===== src/rtl/fetch_redirect_ctrl.sv =====
`default_nettype none
// ============================================================================
//  Module   : fetch_redirect_ctrl
//  Purpose  : Front-end fetch sequencer. Owns the fetch PC, picks one redirect
//             per cycle by fixed priority (ROB > BR > D1 > RAS), produces the
//             even/odd I$ line addresses, sequences the F1/F2 flush bubble and
//             restores the BHR on ROB/BR redirects.
//  Ports    : clk, rst (async, active-low)
//             stall_in / ic_stall         - hold the PC while in RUN
//             exception_ROB, mispredict_BR, resteer_taken_D1, ras_valid
//                                         - redirect requests + targets/BHRs
//             fetch_valid, fetch_pc       - registered fetch request
//             cache_addr_even/odd         - combinational line addresses
//             flush_f1/flush_f2           - one-cycle kill pulse per redirect
//             redirect_src                - 00 none, 01 RAS, 10 D1, 11 BR/ROB
//             bhr_restore_valid/bhr_restore
//  Option   : define REDIRECT_STATS_EN to add saturating 16-bit per-source
//             redirect counters (stat_rob, stat_br, stat_d1, stat_ras).
//  Revision : 1.0 - initial release
// ============================================================================
module fetch_redirect_ctrl #(
    parameter int              XLEN         = 32,
    parameter int              CL_SIZE      = 128,
    parameter logic [XLEN-1:0] RESET_PC     = '0,
    parameter int              FLUSH_CYCLES = 2
) (
    input  logic            clk,
    input  logic            rst,
    input  logic            stall_in,
    input  logic            ic_stall,
    input  logic            exception_ROB,
    input  logic [XLEN-1:0] resteer_target_ROB,
    input  logic [9:0]      bhr_update_ROB,
    input  logic            mispredict_BR,
    input  logic [XLEN-1:0] resteer_target_BR,
    input  logic [9:0]      bhr_update_BR,
    input  logic            resteer_taken_D1,
    input  logic [XLEN-1:0] resteer_target_D1,
    input  logic            ras_valid,
    input  logic [XLEN-1:0] ras_target,
    output logic            fetch_valid,
    output logic [XLEN-1:0] fetch_pc,
    output logic [XLEN-1:0] cache_addr_even,
    output logic [XLEN-1:0] cache_addr_odd,
    output logic            flush_f1,
    output logic            flush_f2,
    output logic [1:0]      redirect_src,
`ifdef REDIRECT_STATS_EN
    output logic [15:0]     stat_rob,
    output logic [15:0]     stat_br,
    output logic [15:0]     stat_d1,
    output logic [15:0]     stat_ras,
`endif
    output logic            bhr_restore_valid,
    output logic [9:0]      bhr_restore
);

    localparam int              c_line_bytes = CL_SIZE / 8;
    localparam int              c_offs       = $clog2(c_line_bytes);
    localparam logic [XLEN-1:0] c_line_step  = XLEN'(c_line_bytes);
    localparam logic [XLEN-1:0] c_off_mask   = XLEN'(c_line_bytes - 1);
    localparam logic [2:0]      c_flush_load = 3'(FLUSH_CYCLES);

    localparam logic [1:0] c_st_boot  = 2'd0;
    localparam logic [1:0] c_st_run   = 2'd1;
    localparam logic [1:0] c_st_flush = 2'd2;

    localparam logic [1:0] c_src_none   = 2'b00;
    localparam logic [1:0] c_src_ras    = 2'b01;
    localparam logic [1:0] c_src_d1     = 2'b10;
    localparam logic [1:0] c_src_br_rob = 2'b11;

    logic [1:0]      r_state;
    logic [2:0]      r_cnt;
    logic            r_fetch_valid;
    logic [XLEN-1:0] r_fetch_pc;
    logic            r_flush;
    logic [1:0]      r_src;
    logic            r_bhr_valid;
    logic [9:0]      r_bhr;

    logic            w_accept;
    logic            w_redirect;
    logic [XLEN-1:0] w_target;
    logic [1:0]      w_src;
    logic            w_bhr_valid;
    logic [9:0]      w_bhr;
    logic [XLEN-1:0] w_line;
    logic [XLEN-1:0] w_line_next;

    // Requests are ignored only during the single BOOT cycle; stalls never
    // block a redirect.
    assign w_accept = (r_state != c_st_boot);

    always_comb begin
        w_redirect  = 1'b0;
        w_target    = r_fetch_pc;
        w_src       = c_src_none;
        w_bhr_valid = 1'b0;
        w_bhr       = bhr_update_ROB;
        if (w_accept) begin
            if (exception_ROB) begin
                w_redirect  = 1'b1;
                w_target    = resteer_target_ROB;
                w_src       = c_src_br_rob;
                w_bhr_valid = 1'b1;
                w_bhr       = bhr_update_ROB;
            end else if (mispredict_BR) begin
                w_redirect  = 1'b1;
                w_target    = resteer_target_BR;
                w_src       = c_src_br_rob;
                w_bhr_valid = 1'b1;
                w_bhr       = bhr_update_BR;
            end else if (resteer_taken_D1) begin
                w_redirect  = 1'b1;
                w_target    = resteer_target_D1;
                w_src       = c_src_d1;
            end else if (ras_valid) begin
                w_redirect  = 1'b1;
                w_target    = ras_target;
                w_src       = c_src_ras;
            end
        end
    end

    // The line holding fetch_pc goes to the bank matching its index parity;
    // the following line (modulo 2^XLEN) fills the other bank.
    assign w_line          = r_fetch_pc & ~c_off_mask;
    assign w_line_next     = w_line + c_line_step;
    assign cache_addr_even = w_line[c_offs] ? w_line_next : w_line;
    assign cache_addr_odd  = w_line[c_offs] ? w_line : w_line_next;

    always_ff @(posedge clk or negedge rst) begin
        if (!rst) begin
            r_state       <= c_st_boot;
            r_cnt         <= 3'd0;
            r_fetch_valid <= 1'b0;
            r_fetch_pc    <= RESET_PC;
            r_flush       <= 1'b0;
            r_src         <= c_src_none;
            r_bhr_valid   <= 1'b0;
            r_bhr         <= 10'd0;
        end else begin
            r_flush     <= w_redirect;
            r_src       <= w_src;
            r_bhr_valid <= w_bhr_valid;
            if (w_bhr_valid) begin
                r_bhr <= w_bhr;
            end
            if (w_redirect) begin
                // Target taken unaligned; a redirect inside FLUSH restarts
                // the full bubble.
                r_fetch_pc    <= w_target;
                r_state       <= c_st_flush;
                r_cnt         <= c_flush_load;
                r_fetch_valid <= 1'b0;
            end else begin
                case (r_state)
                    c_st_boot: begin
                        r_state       <= c_st_run;
                        r_fetch_valid <= 1'b1;
                    end
                    c_st_run: begin
                        if (!stall_in && !ic_stall) begin
                            r_fetch_pc <= w_line_next;
                        end
                    end
                    c_st_flush: begin
                        // Bubble drains even under stall; leaving on the edge
                        // where the count reaches zero gives FLUSH_CYCLES
                        // invalid cycles.
                        if (r_cnt <= 3'd1) begin
                            r_cnt         <= 3'd0;
                            r_state       <= c_st_run;
                            r_fetch_valid <= 1'b1;
                        end else begin
                            r_cnt <= r_cnt - 3'd1;
                        end
                    end
                    default: begin
                        r_state       <= c_st_boot;
                        r_fetch_valid <= 1'b0;
                    end
                endcase
            end
        end
    end

    assign fetch_valid       = r_fetch_valid;
    assign fetch_pc          = r_fetch_pc;
    assign flush_f1          = r_flush;
    assign flush_f2          = r_flush;
    assign redirect_src      = r_src;
    assign bhr_restore_valid = r_bhr_valid;
    assign bhr_restore       = r_bhr;

`ifdef REDIRECT_STATS_EN
    logic        w_win_rob;
    logic        w_win_br;
    logic        w_win_d1;
    logic        w_win_ras;
    logic [15:0] r_stat_rob;
    logic [15:0] r_stat_br;
    logic [15:0] r_stat_d1;
    logic [15:0] r_stat_ras;

    assign w_win_rob = w_accept & exception_ROB;
    assign w_win_br  = w_accept & ~exception_ROB & mispredict_BR;
    assign w_win_d1  = w_accept & ~exception_ROB & ~mispredict_BR & resteer_taken_D1;
    assign w_win_ras = w_accept & ~exception_ROB & ~mispredict_BR & ~resteer_taken_D1
                       & ras_valid;

    always_ff @(posedge clk or negedge rst) begin
        if (!rst) begin
            r_stat_rob <= 16'd0;
            r_stat_br  <= 16'd0;
            r_stat_d1  <= 16'd0;
            r_stat_ras <= 16'd0;
        end else begin
            if (w_win_rob && (r_stat_rob != 16'hFFFF)) r_stat_rob <= r_stat_rob + 16'd1;
            if (w_win_br  && (r_stat_br  != 16'hFFFF)) r_stat_br  <= r_stat_br  + 16'd1;
            if (w_win_d1  && (r_stat_d1  != 16'hFFFF)) r_stat_d1  <= r_stat_d1  + 16'd1;
            if (w_win_ras && (r_stat_ras != 16'hFFFF)) r_stat_ras <= r_stat_ras + 16'd1;
        end
    end

    assign stat_rob = r_stat_rob;
    assign stat_br  = r_stat_br;
    assign stat_d1  = r_stat_d1;
    assign stat_ras = r_stat_ras;
`endif

endmodule
`default_nettype wire


===== config.mk =====
export PLATFORM = ihp-sg13g2
export DESIGN_NAME = fetch_redirect_ctrl
export DESIGN_NICKNAME = d
export VERILOG_FILES = /design/src/rtl/fetch_redirect_ctrl.sv
export SDC_FILE = /design/constraint.sdc
export NUM_CORES = 1
export LEC_CHECK = 0
export BUFFER_PORTS_ARGS = -buffer_cell sg13g2_buf_1
export CORE_UTILIZATION = 43
export DETAILED_ROUTE_END_ITERATION = 10
export GPL_TIMING_DRIVEN = 0
export PLACE_DENSITY = 0.84
export SYNTH_ARGS = -nofsm -noshare
export SYNTH_HDL_FRONTEND = slang
export SYNTH_SLANG_ARGS = --single-unit

===== constraint.sdc =====
create_clock -name clk -period 1.5 [get_ports clk]
set_input_delay 0.375 -clock clk [delete_from_list [all_inputs] [get_ports clk]]
set_output_delay 0.375 -clock clk [all_outputs]
set_load 0.05 [all_outputs]

# Word-level counts from Yosys, hierarchy flattened
# Index checks and enable logic that the tools add are counted.
# W data, S select, Z words.
dict set report classes {
  n_reduce_logical 10
  n_eq_ne 6
  n_lt_le_gt_ge 1
  n_mux 35
  shift 0
  add_sub_neg 2
  mul 0
  n_div 0
  n_bitwise 0
}
# op count
set ops {}
lappend ops {{$mux W32} 10}
lappend ops {{$add A32 B5 Y32 const B} 1}
lappend ops {{$mux W10} 3}
lappend ops {{$mux W2} 6}
lappend ops {{$mux W1} 11}
lappend ops {{$mux W3} 3}
lappend ops {{$reduce_bool A2 Y1} 4}
lappend ops {{$pmux W2 S3} 1}
lappend ops {{$ne A5 B5 Y1 const B} 1}
lappend ops {{$ne A2 B2 Y1 const B} 2}
lappend ops {{$reduce_and A4 Y1} 1}
lappend ops {{$le A3 B1 Y1 const B} 1}
lappend ops {{$ne A3 B3 Y1 const B} 1}
lappend ops {{$pmux W1 S3} 1}
lappend ops {{$sub A3 B1 Y3 const B} 1}
lappend ops {{$eq A2 B1 Y1 const B} 1}
lappend ops {{$eq A2 B2 Y1 const B} 1}
lappend ops {{$logic_not A1 Y1} 2}
lappend ops {{$logic_not A2 Y1} 1}
lappend ops {{$reduce_and A2 Y1} 1}
lappend ops {{$logic_and A1 B1 Y1} 1}
dict set report totals {
  out_inout_bits 112
  mem_bits_rw 0
  wordCells 62
  input_bits 156
  mem_count 0
  latchBits 0
  register_bits 52
  romBits 0
}

# Logic depth before layout (Yosys ltp)
# Gate-level depths: netlist of run 1.
dict set report logic_depth {
  depth_word 7
  ltp_mapped 8
}

# Least setup slack after synthesis of run 1
# No wires, ideal clock.
dict set report synth_path {
  path_type {reg2out}
  from {register r_fetch_pc[4] (netlist: fetch_pc[4])}
  to {output port cache_addr_even[21]}
  n_path_buf 3
  stages_incl_launch_ff 8
  arrival_ns 1.603
  setup_slack_ns -0.478
  path_cell_list {dfrbpq_1 -> buf_8 -> nand4_1 -> buf_2 -> nor4_2 -> buf_2 -> nand4_1 -> xnor2_1}
}
dict set report synth_between {
  elab_chain_len 2
}
# element line
set synth_rtl {}
lappend synth_rtl {{start, declared} 76} ;# logic [XLEN-1:0] r_fetch_pc;
lappend synth_rtl {{start signal, assigned} 153} ;# r_fetch_pc <= w_target;
lappend synth_rtl {{start signal, assigned} 165} ;# r_fetch_pc <= w_line_next;
lappend synth_rtl {{$add A32 B5 Y32} 129} ;# assign w_line_next = w_line + c_line_step;
lappend synth_rtl {{$mux W32 (*)} 130} ;# assign cache_addr_even = w_line[c_offs] ? w_line_next : w_line;
lappend synth_rtl {{end, declared} 43} ;# output logic [XLEN-1:0] cache_addr_even,
# Every way passes the cells marked *; elsewhere a longest branch is shown, timed or not.

# Final worst setup path of run 1
dict set report layout_path {
  from {register r_fetch_pc[16] (netlist: fetch_pc[16])}
  to {output port cache_addr_even[21]}
}
dict set report layout_between {
  elab_chain_len 2
}
# element line
set layout_rtl {}
lappend layout_rtl {{$add A32 B5 Y32} 129}
lappend layout_rtl {{$mux W32} 130}
# Every way passes these cells.

==> results by group, run 1 <==
Status
  – Status: complete, but fails checks
  – Failing checks: negative setup slack

Setup path
  – CP Data Required Time: ~1.1 ns
  – Crit end category: output port
  – Startpoint Class: flop
  – Worst R2R Setup Slack: -0.15 ns
  – Crit path top cell by count: buf_2
  – Crit path kind: flop to output port
  – Delay-heaviest family, CP: buffers and inverters
  – Slowest Stage Delay on Critical Path: 0.19 ns
  – Worst path bufs/invs: 6
  – Slowest library cell on the worst path: dfrbpq_2
  – RR Startpoint: fetch_pc[16]
  – Critical Path AT: 1.53 ns
  – CP startpoint: fetch_pc[16]
  – Cells along the critical path: nand4_1 -> buf_2 -> buf_2 -> nor4_2 -> buf_2 -> buf_8 -> buf_16 -> nand4_1 -> xnor2_1 -> buf_8
  – Worst-path fanout max: 8

Global route
  – Largest net degree at the start of global routing: 9
  – GRT overflow: 0
  – GRT Total Usage: 12.4%
  – First-pass GRT wire length: 38.7 mm
  – Initial antenna violation count: 0
  – Vias in the first global route: 5293

Yosys
  – Post-Synthesis Cells: approximately 560
  – Ys Warns: 1
  – Seq/Total Area, Yosys: 33.2%
  – Yosys reg bits: 51
  – Synth Cell Area: 7530 sq um
  – Netlist cell types: 31
  – Syn_area_per_cell: 13.4 sq um

Drt
  – Metal2 Wirelength: about 14 mm
  – Routed wl Metal4: between 1.5 and 2 mm
  – Final ANT Viol Nets: 0
  – Vias per Instance: 5.85
  – Remaining DRCs: 0
  – Iteration-0 DRC Markers: 404
  – Routed len/inst: 28.8 microns
  – Routed WL: 26.7 mm
  – DR WL Metal3: 11.6 mm
  – TritonRoute pass-1 iters: 4
  – Routed via count: 5415

Final layout
  – Share of layout cells above drive strength 1: 11.1%
  – Final Instance Count excl. Fillers: 925
  – # fillers: around 860
  – Synth-to-Final Area Change: 44.7%
  – Diode count: 0
  – Nets: 1076
  – Commonest non-fill, non-tap cell in the layout: buf_1
  – Fin area: 10900 sq um
  – Most frequent cells in the layout: buf_1, a21oi_1, nand2_1

Worst hold path
  – Worst hold start: fetch_pc[1]
  – Hold WC Path Type: flop to flop

Place
  – # port buffers: 255
  – Post-placement cell area: 9820 sq um
  – Dpl hpwl: 21.2 mm
  – Place WS: -0.500 ns
  – Placed cells: 872
  – Gp weighted congestion: 0.613

Die
  – Core Region: 17000 sq um
  – TAP cells: 0
  – Die area: 28000 sq um
  – I/O Pins: 268
  – Chip width: 167 microns
  – Die height: 167 microns
  – Cell Rows: 34
  – Initial core utilization: 44.4%

Clock network
  – CTS clk-pin slew, worst paths: 0.05 ns
  – Cts hold-fix bufs: 0
  – CTS Buf Count: 9
  – Clock Latency Late Sink: 0.24 ns
  – Root buf cell: buf_4
  – CTS Sinks: 51
  – Clk buf depth: 2
  – # H-tree levels: 3
  – CTS tree: built

Timing
  – Minimum clock period: 1.90 ns
  – Final Hold Fails: 0
  – Final setup vio count: 30
  – Final worst-path cycle share: 127%
  – Post-route setup slack: -0.405 ns
  – Clk_skew: 0.00262 ns
  – Unrepaired setup endpoints after global routing: true
  – Fin Setup TNS: -6.94 ns
  – Fmax: ~0.52 GHz
  – Max-fanout violation count: 0
  – Max-slew headroom: between 80% and 90%
  – Fin. max-slew vios: 0
  – Worst-Margin Slew: 0.278 ns

Power and ir drop
  – P per Cell Area: between 300 and 400 nW/um^2
  – Total Power: 4010 uW
  – Leakage: approximately 0.46 uW
  – VDD IR max: 10400 uV

Job
  – Max-cap violation count: 0
==> cell families (layout without fill, tap and decap cells) <==
family | Yosys count | count (layout) | share of synthesized area [%]
DFF | 51 | 51 | 33.2
AOI/OAI and AO/OA | 132 | 132 | 16.8
muxes | 26 | 26 | 6.26
and+or+nand+nor | 199 | 199 | 23.1
other | 2 | 10 | 0.193
buffers and inverters | 99 | 452 | 9.83
xor gates and xnor gates | 55 | 55 | 10.6
==> layout make-up <==
type	instances	area (sq um)	share of cell area (%)
Multi-Input combinational cell	412	4340	39.8
Clock inverter	5	27.2	0.250
Buffer	80	624	5.73
Tie cell	10	72.6	0.666
Sequential cell	51	2530	23.2
Inverter	13	72.6	0.666
Timing Repair Buffer	343	3090	28.3
Clock buffer	11	145	1.33
==> worst register-to-register path: stages, from the launching register on <==
cell      delay, ns
dfrbpq_2       0.19
nand4_1        0.11
buf_2          0.10
buf_2          0.08
nor4_2         0.12
buf_2          0.14
buf_8          0.09
buf_1          0.08
buf_8          0.08
buf_16         0.07
buf_16         0.06
nand4_1        0.16
xor2_1         0.15
a22oi_1        0.09
==> layer usage <==
metal	vias up	GRT usage, %	part of all wire [%]
Metal5	-	0	0
Metal4	0	0.390	5.6
Metal3	255	18.6	44
Metal2	2516	32.0	51
Metal1	2644	-	-
==> cells in the mapped netlist, drive strengths merged <==
cell type / count / area share, %
xor2: 30 / 5.8
and3: 1 / 0.17
nor4: 3 / 0.58
mux2: 26 / 6.3
dfrbpq: 51 / 33
tiehi: 1 / 0.096
buf: 86 / 8.9
nor2b: 1 / 0.12
xnor2: 25 / 4.8
nand4: 18 / 2.6
nand3b: 4 / 0.67
nand2b: 5 / 0.60
nand2: 65 / 6.3
inv: 13 / 0.94
a221oi: 6 / 1.2
and4: 2 / 0.39
or2: 3 / 0.36
nand3: 24 / 2.9
tielo: 1 / 0.096
o21ai: 44 / 5.3
and2: 36 / 4.3
or4: 1 / 0.19
a21oi: 61 / 7.3
nor2: 27 / 2.6
nor3: 9 / 1.3
a22oi: 21 / 3.0
==> registers in the layout, summed over array words and instances (netlist names) <==
register,cells
r_cnt,3
fetch_pc,32
bhr_restore,10
r_state,2
flush_f1,1
bhr_restore_valid,1
redirect_src,2
==> final timing paths <==
| check | end | depth (start not counted) |
|---|---|---|
| setup / recovery | cache_addr_even[21] | 10 |
| hold / removal | fetch_pc[1] | 2 |
| setup reg to reg | fetch_pc[27] | 13 |
| hold reg to reg | fetch_pc[1] | 2 |
| max in group asynchronous | fetch_pc[13] | 4 |
| min in group asynchronous | r_cnt[2] | 2 |
==> what timing repair did <==
| action | in CTS | in global routing |
|---|---|---|
| setup buffers | 38 | 18 |
| resized for setup | 78 | 52 |
| pin swaps | 13 | 21 |
| setup endpoints to repair | 42 | 61 |
| gates cloned | 0 | 0 |
==> metrics by stage <==
step | hold slack (ns) | utilization [%]
floorplan | 0.267 | -
global placement | 0.283 | 56.0
detailed placement | 0.286 | 57.9
CTS | 0.300 | 62.3
global route | 0.304 | 64.2
finish | 0.302 | 64.2
==> power breakdown <==
part	internal [uW]	switching, uW
clock network	246	315
registers	1940	81.2
logic	496	923
Power figures use the tool's default switching activity.
==> run 2, diff against run 1 <==
--- a/config.mk
+++ b/config.mk
@@ -6,10 +6,13 @@
 export NUM_CORES = 1
 export LEC_CHECK = 0
 export BUFFER_PORTS_ARGS = -buffer_cell sg13g2_buf_1
+export CAP_MARGIN = 10
+export CORE_MARGIN = 24
 export CORE_UTILIZATION = 43
 export DETAILED_ROUTE_END_ITERATION = 10
 export GPL_TIMING_DRIVEN = 0
 export PLACE_DENSITY = 0.84
+export REMOVE_ABC_BUFFERS = 1
 export SYNTH_ARGS = -nofsm -noshare
 export SYNTH_HDL_FRONTEND = slang
 export SYNTH_SLANG_ARGS = --single-unit
==> results by group, run 2 (same netlist as run 1, synthesis figures left out) <==
Timing
  – Final setup vio count: 24
  – Worst-Margin Slew: 0.263 ns
  – Minimum clock period: 1.94 ns
  – Final worst-path cycle share: 129%
  – Fin. max-slew vios: 0
  – Final Hold Fails: 0
  – Fmax: 0.516 GHz
  – Post-route setup slack: -0.439 ns
  – Clk_skew: 0.00387 ns
  – Max-fanout violation count: 0
  – Unrepaired setup endpoints after global routing: true
  – Fin Hold WS: 0.304 ns
  – Max-slew headroom: 89.5%

Global route
  – First-pass GRT wire length: a little under 40 mm
  – GRT Total Usage: 10.6%
  – GRT overflow: 0
  – Largest net degree at the start of global routing: 9
  – Vias in the first global route: 4985
  – Initial antenna violation count: 0

Setup path
  – Worst R2R Setup Slack: -0.03 ns
  – Critical Path AT: approximately 1.6 ns
  – Slowest library cell on the worst path: dfrbpq_2
  – R2R depth: 10
  – R2r endpoint: fetch_pc[29]
  – CP Data Required Time: 1.12 ns
  – Worst-path fanout max: 4
  – Slowest Stage Delay on Critical Path: 0.20 ns
  – Startpoint Class: flop
  – Crit end category: output port
  – RR Startpoint: fetch_pc[7]
  – CP startpoint: fetch_pc[7]
  – Crit path kind: flop to output port
  – Cells along the critical path: nand4_1 -> buf_4 -> nor4_2 -> buf_2 -> buf_1 -> nand2_2 -> nor2_2 -> xor2_1 -> buf_8

Place
  – Dpl hpwl: 21.8 mm
  – Gp weighted congestion: 0.592
  – Placed cells: ~810
  – # port buffers: 257

Die
  – TAP cells: 0
  – Initial core utilization: 44.4%
  – I/O Pins: 268
  – Cell Rows: 34
  – Core Region: ~17000 sq um
  – Die height: 180 microns
  – Chip width: 180 microns
  – Die area: 32500 sq um

Clock network
  – CTS clk-pin slew, worst paths: roughly 0.050 ns
  – CTS Sinks: 51
  – Clk buf depth: 2
  – Clock Latency Late Sink: 0.24 ns
  – CTS tree: built
  – # H-tree levels: 3
  – Root buf cell: buf_4
  – CTS Buf Count: 9

Power and ir drop
  – P per Cell Area: 380 nW/um^2
  – VDD IR max: 3360 uV
  – Leakage: 0.477 uW

Status
  – Status: complete, but fails checks
  – Failing checks: negative setup slack

Worst hold path
  – Hold WC Path Type: flop to flop
  – Worst hold start: fetch_pc[1]
  – Hold EP: fetch_pc[1]
  – Hold path depth: 2

Final layout
  – Synth-to-Final Area Change: 37.7%
  – Most frequent cells in the layout: buf_1, a21oi_1, nand2_1
  – Nets: 1019
  – Commonest non-fill, non-tap cell in the layout: buf_1
  – Share of layout cells above drive strength 1: 12.6%
  – Diode count: 0
  – Final Instance Count excl. Fillers: 866
  – Max FFs per register: 32

Drt
  – Routed via count: 5035
  – Final ANT Viol Nets: 0
  – TritonRoute pass-1 iters: 5
  – Iteration-0 DRC Markers: 319
  – Vias per Instance: 5.81
  – Routed len/inst: between 30 and 40 microns
  – Remaining DRCs: 0
  – Routed WL: ~27 mm

Job
  – Max-cap violation count: 0
## run 2: worst max-delay path by stage
stage,slack [ns],depth (start not counted),end
2_1_floorplan,-1.11,5,cache_addr_even[25]
3_3_place_gp,-1.86,6,fetch_pc[8]
3_5_place_dp,-0.85,13,fetch_pc[1]
4_1_cts,-0.34,8,cache_addr_even[27]
5_1_grt,-0.56,9,cache_addr_even[25]
6_report,-0.44,9,cache_addr_even[25]
## run 2: worst max-delay path, delay by kind of cell (launching register included)
| kind | cells | cell delay (ns) |
|---|---|---|
| xor+xnor | 1 | 0.13 |
| simple gates | 4 | 0.48 |
| buf+inv | 4 | 0.52 |
| flops | 1 | 0.20 |
## run 2: report_power, final
part / switching (uW) / internal, uW
Combinational: 905 / 459
Clock: 317 / 232
Sequential: 80.0 / 1940
## run 2: layer usage
layer / wire length (microns) / GRT usage [%] / vias to the layer above
Metal5: 0 / 0 / -
Metal4: 1460 / 0.648 / 0
Metal3: 11000 / 15.5 / 213
Metal2: 14900 / 27.8 / 2299
Metal1: - / - / 2523
## run 2: area by class of cell
cell class / count / area [sq um]
clock inverter: 5 / 27.2
fill: 931 / 6590
timing repair buffer: 366 / 3210
sequential: 51 / 2530
inverter: 13 / 76.2
tie: 10 / 72.6
clock buffer: 9 / 131
multi-input combinational: 412 / 4330
## run 2: timing repair
action / 4_1_cts / 5_1_grt
resized for setup: 118 / 37
pin swaps: 15 / 10
gates cloned: 0 / 0
setup buffers: 40 / 7
hold buffers: 0 / 0
setup endpoints to repair: 69 / 52
## run 2: per-stage QoR
step	total power [uW]	setup TNS (ns)	worst slack, ns	area (sq um)	util (%)
6_report	3940	-6.93	-0.439	10400	61.1
5_1_grt	4090	-9.65	-0.564	10400	61.1
4_1_cts	3910	-5.06	-0.339	10200	59.9
3_5_place_dp	3230	-33.49	-0.847	9290	54.8
3_3_place_gp	3190	-100.02	-1.86	8790	51.8
2_1_floorplan	2800	-31.99	-1.11	6920	-
==> run 3, diff against run 2 <==
--- a/config.mk
+++ b/config.mk
@@ -8,7 +8,7 @@
 export BUFFER_PORTS_ARGS = -buffer_cell sg13g2_buf_1
 export CAP_MARGIN = 10
 export CORE_MARGIN = 24
-export CORE_UTILIZATION = 43
+export CORE_UTILIZATION = 45
 export DETAILED_ROUTE_END_ITERATION = 10
 export GPL_TIMING_DRIVEN = 0
 export PLACE_DENSITY = 0.84
==> constraint.sdc (replaced) <==
create_clock -name clk -period 2.1 [get_ports clk]
set_input_delay 0.525 -clock clk [delete_from_list [all_inputs] [get_ports clk]]
set_output_delay 0.525 -clock clk [all_outputs]
set_load 0.05 [all_outputs]
==> results by group, run 3 (same netlist as run 1, synthesis figures left out) <==
Setup path
  – R2R depth: 8
  – Worst-path fanout max: 5
  – Crit path kind: flop to output port
  – CP Data Required Time: 1.57 ns
  – Critical Path AT: 1.61 ns
  – R2r endpoint: fetch_pc[26]
  – RR Startpoint: r_state[1]
  – Crit end category: output port
  – Worst R2R Setup Slack: 0.29 ns
  – Startpoint Class: flop

Timing
  – Max-fanout violation count: 0
  – Post-route setup slack: -0.0322 ns
  – Fin. max-slew vios: 0
  – Unrepaired setup endpoints after global routing: true
  – Minimum clock period: 2.13 ns
  – Final setup vio count: 1
  – Max-slew headroom: 88.7%
  – Clk_skew: ~0.0060 ns
  – Final Hold Fails: 0
  – Worst-Margin Slew: 0.283 ns
  – Final worst-path cycle share: 102%
  – Fin Setup TNS: -0.0322 ns
  – Fmax: 0.469 GHz

Die
  – Chip width: 177 microns
  – I/O Pins: between 200 and 300
  – Initial core utilization: roughly 47%
  – TAP cells: 0
  – Die height: 177 microns
  – Cell Rows: 33
  – Core Region: 16100 sq um
  – Die area: roughly 31000 sq um

Final layout
  – Commonest non-fill, non-tap cell in the layout: buf_1
  – Final Instance Count excl. Fillers: 861
  – Synth-to-Final Area Change: 32.5%
  – Nets: 1014
  – Share of layout cells above drive strength 1: 7.43%
  – Max FFs per register: 32
  – Most frequent cells in the layout: buf_1, nand2_1, a21oi_1
  – Diode count: 0

Global route
  – Initial antenna violation count: 0
  – Largest net degree at the start of global routing: 9
  – GRT overflow: 0
  – Vias in the first global route: 4636
  – First-pass GRT wire length: 35.5 mm
  – GRT Total Usage: roughly a tenth

Drt
  – Routed via count: 4856
  – Remaining DRCs: 0
  – Final ANT Viol Nets: 0
  – Iteration-0 DRC Markers: 324
  – Vias per Instance: approximately 5.6
  – Routed len/inst: approximately 30 microns
  – Routed WL: 25.7 mm
  – TritonRoute pass-1 iters: 5

Power and ir drop
  – P per Cell Area: 276 nW/um^2
  – Cell-internal power: roughly 1800 uW
  – Sequential share of power: about 53%
  – Comb pwr share: 33.0%
  – Leakage: ~0.43 uW
  – Net Sw Power: between 900 and 1000 uW
  – Switching Fraction: 33.0%
  – VDD IR max: 4400 uV
  – Clock share of power: roughly 14%

Worst hold path
  – Hold path depth: 2
  – Hold EP: fetch_pc[2]
  – Hold WC Path Type: flop to flop
  – Worst hold start: fetch_pc[2]

Clock network
  – Clock Latency Late Sink: between 0.2 and 0.25 ns
  – # H-tree levels: 3
  – CTS Sinks: 51
  – CTS tree: built
  – CTS clk-pin slew, worst paths: 0.05 ns
  – Root buf cell: buf_4
  – CTS Buf Count: 9
  – Clk buf depth: 2

Status
  – Status: complete, but fails checks
  – Failing checks: negative setup slack

Place
  – Placed cells: 813
  – # port buffers: 257
  – Dpl hpwl: 21.1 mm
  – Gp weighted congestion: 0.607

Job
  – Max-cap violation count: 0
==> run 3: cell types whose count changed in the layout (fill, tap and decap cells not counted), moves of 3 or more <==
cell / delta
buf_1: +30
buf_8: -14
buf_4: -11
buf_2: -10
nand2_1: +4
nand2_2: -4
nor2_1: +3
nor2_2: -3
==> run 3: routing by layer <==
layer	vias up	GRT usage [%]	routed length [microns]	share of wire, %
Metal4	0	0	959	3.7
Metal2	2192	27.6	14100	55
Metal1	2506	-	-	-
Metal5	-	0	0	0
Metal3	158	15.0	10700	42
==> run 3: how the worst max path moves through the flow <==
| stage | slack (ns) | from | cells after the start | to |
|---|---|---|---|---|
| 6_report | -0.03 | fetch_pc[7] | 9 | cache_addr_even[25] |
| 2_1_floorplan | -0.66 | fetch_pc[5] | 5 | cache_addr_even[25] |
| 3_5_place_dp | -0.22 | mispredict_BR | 11 | r_cnt[2] |
| 3_3_place_gp | -1.42 | exception_ROB | 5 | fetch_pc[31] |
| 5_1_grt | -0.13 | fetch_pc[7] | 9 | cache_addr_even[25] |
| 4_1_cts | -0.02 | fetch_pc[7] | 9 | cache_addr_even[25] |
==> run 3: critical path, cell delays in order, from the launching register on <==
cell and delay [ns]:
dfrbpq_2 0.21, nand4_1 0.13, buf_4 0.12, nor4_2 0.21, buf_2 0.15, buf_2 0.10, nand2_2 0.08, nor2_2 0.09
xor2_1 0.16, buf_8 0.13
==> run 3: cell type report <==
type                       count  area [sq um]
sequential                    51          2530
fill                         902          6130
inverter                      13          70.8
timing repair buffer         361          2840
multi-input combinational    412          4300
clock inverter                 5          27.2
clock buffer                   9           131
tie                           10          72.6
==> run 3: what timing repair did <==
action                                  CTS  global route
gates resized for setup                  23            48
pin swaps                                 5             6
setup buffers                            14            24
endpoints found under the setup margin   19            29
hold endpoints to repair                  0             0
hold buffers                              0             0
==> run 3: through the flow <==
stage	hold slack [ns]	setup slack (ns)	area [sq um]	utilization, %	power [uW]
floorplan	0.267	-0.662	6920	-	2000
global placement	0.282	-1.42	8790	54.5	2270
detailed placement	0.287	-0.223	9290	57.7	2300
CTS	0.302	-0.0184	9620	59.7	2700
global route	0.326	-0.129	9980	61.9	2870
finish	0.304	-0.0322	9980	61.9	2750
==> run 3: power groups by stage <==
stage | clock (uW) | sequential (uW) | combinational [uW]
2_1_floorplan | 0 | 1690 | 315
6_report | 387 | 1460 | 908
3_3_place_gp | 0 | 1470 | 802
4_1_cts | 398 | 1460 | 849
5_1_grt | 437 | 1460 | 968
3_5_place_dp | 0 | 1470 | 835
